===== src/rtl/font_rom_arbiter.sv =====
// Two-requester arbiter in front of a shared synchronous font ROM.
// Requester 0 wins by default. Requester 1 is force-granted after MAX_WAIT
// consecutive denied cycles. Read data returns one cycle after the grant.
module font_rom_arbiter #(
  parameter int unsigned MAX_WAIT = 4
) (
  input  logic       clk,
  input  logic       reset,
  input  logic       req0,
  input  logic [5:0] addr0,
  input  logic       req1,
  input  logic [5:0] addr1,
  output logic [5:0] rom_addr,
  input  logic [7:0] rom_data,
  output logic       gnt0,
  output logic       gnt1,
  output logic       valid0,
  output logic       valid1,
  output logic [7:0] data0,
  output logic [7:0] data1,
  output logic       forced
);

  localparam int unsigned AW = 6;
  localparam int unsigned DW = 8;
  localparam int unsigned CW = 4;

  typedef enum logic [1:0] {
    TAG_NONE = 2'd0,
    TAG_0    = 2'd1,
    TAG_1    = 2'd2
  } tag_e;

  tag_e          tag_q, tag_d;
  logic [CW-1:0] wait_cnt_q, wait_cnt_d;
  logic [AW-1:0] addr_q, addr_d;
  logic [DW-1:0] data0_q, data0_d;
  logic [DW-1:0] data1_q, data1_d;
  logic          forced_q, forced_d;
  logic          force_c;

  // Grant decision: starvation override first, then fixed priority; nothing while in reset.
  always_comb begin
    gnt0    = 1'b0;
    gnt1    = 1'b0;
    force_c = 1'b0;
    if (!reset) begin
      if (req1 && (wait_cnt_q == CW'(MAX_WAIT))) begin
        gnt1    = 1'b1;
        force_c = 1'b1;
      end else if (req0) begin
        gnt0 = 1'b1;
      end else if (req1) begin
        gnt1 = 1'b1;
      end
    end
  end

  // ROM address mux, owner tag, starvation counter and next register values.
  always_comb begin
    rom_addr   = addr_q;
    tag_d      = TAG_NONE;
    wait_cnt_d = '0;
    forced_d   = force_c;
    if (gnt0) begin
      rom_addr = addr0;
      tag_d    = TAG_0;
    end else if (gnt1) begin
      rom_addr = addr1;
      tag_d    = TAG_1;
    end
    addr_d = rom_addr;
    if (req1 && !gnt1) begin
      wait_cnt_d = (wait_cnt_q == CW'(MAX_WAIT)) ? wait_cnt_q : wait_cnt_q + CW'(1);
    end
  end

  // Return path: the tag from last cycle steers the ROM word to its owner.
  always_comb begin
    valid0  = (tag_q == TAG_0);
    valid1  = (tag_q == TAG_1);
    data0   = valid0 ? rom_data : data0_q;
    data1   = valid1 ? rom_data : data1_q;
    data0_d = data0;
    data1_d = data1;
    forced  = forced_q;
  end

  // State registers, cleared asynchronously.
  always_ff @(posedge clk or posedge reset) begin
    if (reset) begin
      tag_q      <= TAG_NONE;
      wait_cnt_q <= '0;
      addr_q     <= '0;
      data0_q    <= '0;
      data1_q    <= '0;
      forced_q   <= 1'b0;
    end else begin
      tag_q      <= tag_d;
      wait_cnt_q <= wait_cnt_d;
      addr_q     <= addr_d;
      data0_q    <= data0_d;
      data1_q    <= data1_d;
      forced_q   <= forced_d;
    end
  end

endmodule


===== config.mk =====
export PLATFORM = ihp-sg13g2
export DESIGN_NAME = font_rom_arbiter
export DESIGN_NICKNAME = d
export VERILOG_FILES = /design/src/rtl/font_rom_arbiter.sv
export SDC_FILE = /design/constraint.sdc
export NUM_CORES = 1
export LEC_CHECK = 0
export ABC_AREA = 0
export BUFFER_PORTS_ARGS = -buffer_cell sg13g2_buf_2
export CAP_MARGIN = 20
export CORE_UTILIZATION = 53
export DETAILED_ROUTE_END_ITERATION = 12
export GPL_TIMING_DRIVEN = 0
export PLACE_DENSITY = 0.86
export SLEW_MARGIN = 20
export SYNTH_ARGS = -nofsm -noshare
export SYNTH_HDL_FRONTEND = slang
export SYNTH_SLANG_ARGS = --single-unit

===== constraint.sdc =====
create_clock -name clk -period 2.8 [get_ports clk]
set_clock_uncertainty 0.15 [all_clocks]
set_input_delay 0.56 -clock clk [delete_from_list [all_inputs] [get_ports clk]]
set_output_delay 0.56 -clock clk [all_outputs]
set_load 0.02 [all_outputs]

==> qor.csv <==
stage;metric;value;unit
synthesis;synth_most_common_cell;dfrbpq_1;
global_routing;grt_max_degree;9;
clock_network;cts_buffer_depth;2;
worst_setup_path;worstReg2RegStart;wait_cnt_q[0]$_DFFE_PP0P_;
power_and_ir_drop;p_per_area;339;nW/µm²
run_status;status;completed;
worst_setup_path;crit_type;in2out;
synthesis;post_synth_instance_area;2240;µm²
sta;fmax;414;MHz
place;place_congestion;0.570;
floorplan;ios;51;
layout;multi_input_area;726;µm²
power_and_ir_drop;p_int;0.769;mW
floorplan;dieArea;10000;µm²
floorplan;die_h;100;µm
worst_setup_path;ff2ff_path_depth;7;
clock_network;cts_setup_buffers;0;
power_and_ir_drop;power.total;0.971;mW
synthesis;synth_top_area_share;63.3;%
synthesis;ys.warnings.count;1;
power_and_ir_drop;p_seq_share;66.0;%
power_and_ir_drop;max-vdd-ir-drop;2.44;mV
floorplan;start_util;57.3;%
hold_path;hold_start;addr_q[0]$_DFF_PP0_;
power_and_ir_drop;p_switching;0.202;mW
global_routing;grt_usage;7.29;%
layout;nFillCells;178;
worst_setup_path;cp_max_fo;8;
drt;vias;1042;
global_routing;grt_pass1_vias;1057;
place;dp_hpwl;3880;µm
sta;worst_slew_pin_slew;0.266;ns
synthesis;yosys_most_used_dff;dfrbpq_1;
power_and_ir_drop;pwr-share-comb;17.4;%
sta;timing.slew.headroom;89.4;%
drt;viasPerCell;5.92;
hold_path;worstHoldEndpoint;addr_q[0]$_DFF_PP0_;
worst_setup_path;rr_endpoint;addr_q[4]$_DFF_PP0_;
drt;wl_per_cell;27.9;µm
drt;drc_errors;0;
global_routing;grt_overflow;0;
hold_path;hold_path_depth;2;
layout;seqCellArea;1420;µm²
clock_network;clkSinkCount;29;
layout;stdcell_area;2860;µm²
clock_network;hold_buffers;0;
clock_network;clock_latency;0.23;ns
layout;drive_gt1_share;35.2;%
clock_network;h-tree-depth;3;
sta;fin_crit_sh;86.3;%
synthesis;synthCells;105;
floorplan;taps;0;
sta;drv_fanout;0;
power_and_ir_drop;p_leak;84.8;nW
job;drv_cap;0;
hold_path;hp-class;reg2reg;
worst_setup_path;crit_path_start_kind;input port;
layout;area_delta_synth_final;27.5;%
power_and_ir_drop;p_clk_share;16.5;%
synthesis;synth.distinct_cells;19;
synthesis;synth_seq_cells;29;
drt;totalWireLength;4910;µm
drt;antenna_left;0;
global_routing;antenna_found_initial;0;
layout;antenna_cells;0;
synthesis;synthTopCellsByArea;dfrbpq_1, mux2_1, a221oi_1;
sta;rsz0062_at_grt;false;
synthesis;syn_avg_cell_area;21.4;µm²
place;io_buffers;50;
worst_setup_path;required;2.09;ns
clock_network;clk_pin_slew;0.04;ns
sta;fin_tns_setup;0;ns
synthesis;syn-num-nets;129;
sta;fin_crit;2.42;ns
sta;hold_violations;0;
drt;drt_first_pass_iters;4;
drt;drtIter0Drc;85;
worst_setup_path;arrival;1.71;ns
floorplan;core;3920;µm²
floorplan;placementRows;16;
power_and_ir_drop;switching_share;20.8;%
synthesis;yosys.area.top_type;dfrbpq_1;
global_routing;grt_pass1_wl;7460;µm
clock_network;cts_tree;built;
clock_network;cts_buffers;9;
sta;setup_viol;0;
layout;fin_nets;199;
synthesis;ys_top_cells_by_count;dfrbpq_1, mux2_1, inv_1, nor2_1, o21ai_1;
floorplan;dieWidth;100;µm
clock_network;cts_resized;0;
place;post_dp_cell_area;2760;µm²
worst_setup_path;rrSetupSlack;1.38;ns
synthesis;synth-seq-area-share;63.3;%
worst_setup_path;end_kind;output port;
sta;slew_violations;0;
clock_network;cts_root_buf;buf_2;
-- flip-flops by register name (all words and copies together) (netlist names) --
signal	flops
addr_q	6
data0_q	8
data1_q	8
forced	1
tag_q	2
wait_cnt_q	4
-- cell type report --
class | count | share of cell area, %
plain buffers | 4 | 1.33
clock buffers | 9 | 2.85
repair buffers | 59 | 18.1
inverters | 11 | 2.09
flip-flops and latches | 29 | 49.7
clock inverters | 3 | 0.571
multi-input cells | 61 | 25.4
-- stage by stage --
step	std cells	hold slack, ns	util, %	worst slack [ns]
4_1_cts	176	0.170	73.0	0.398
6_report	176	0.170	73.0	0.383
3_5_place_dp	164	0.153	70.5	0.380
3_3_place_gp	155	0.148	68.8	0.00720
5_1_grt	176	0.192	73.0	0.271
2_1_floorplan	105	0.144	-	0.402
-- layout by cell type, fill, tap and decap left out, drive strengths merged --
| master | instances |
|---|---|
| buf | 72 |
| dfrbpq | 29 |
| mux2 | 16 |
| inv | 14 |
| nor2 | 12 |
| o21ai | 9 |
| nand2b | 8 |
| a221oi | 6 |
| nand2 | 2 |
| nor3 | 2 |
| nand4 | 1 |
| nand3b | 1 |
| xnor2 | 1 |
| nand3 | 1 |
| a21oi | 1 |
| xor2 | 1 |
-- kinds of logic after synthesis --
group,share of synthesized area (%)
DFF,63.3
and+or+nand+nor,10.2
AOI/OAI and AO/OA,7.92
muxes,12.9
buffers and inverters,4.37
xor gates and xnor gates,1.29
-- worst max-delay path, stage by stage --
cell      delay, ns
buf_2          0.08
inv_1          0.06
buf_1          0.15
buf_1          0.21
nand2_1        0.25
o21ai_1        0.15
a221oi_1       0.11
buf_2          0.13
-- worst max-delay path by stage --
stage / from / endpoint / cells after the start
floorplan: reset / rom_addr[0] / 4
global placement: reset / rom_addr[4] / 6
detailed placement: reset / rom_addr[4] / 8
CTS: reset / rom_addr[4] / 8
global route: reset / rom_addr[1] / 8
finish: reset / rom_addr[4] / 8
-- metal layers --
metal	part of all wire, %	vias to the layer above	wire, µm	GRT usage (%)
Metal2	53	491	2610	20.1
Metal5	0	-	0	0
Metal1	-	521	-	-
Metal4	2.9	0	141	0.199
Metal3	44	30	2160	10.1
-- power groups by stage --
stage / clock, mW / combinational, mW / sequential (mW)
floorplan: 0 / 0.0965 / 0.643
global placement: 0 / 0.160 / 0.645
detailed placement: 0 / 0.169 / 0.649
CTS: 0.162 / 0.171 / 0.642
global route: 0.178 / 0.183 / 0.645
finish: 0.160 / 0.169 / 0.641
Note: power is estimated with default switching activity, not from simulation.
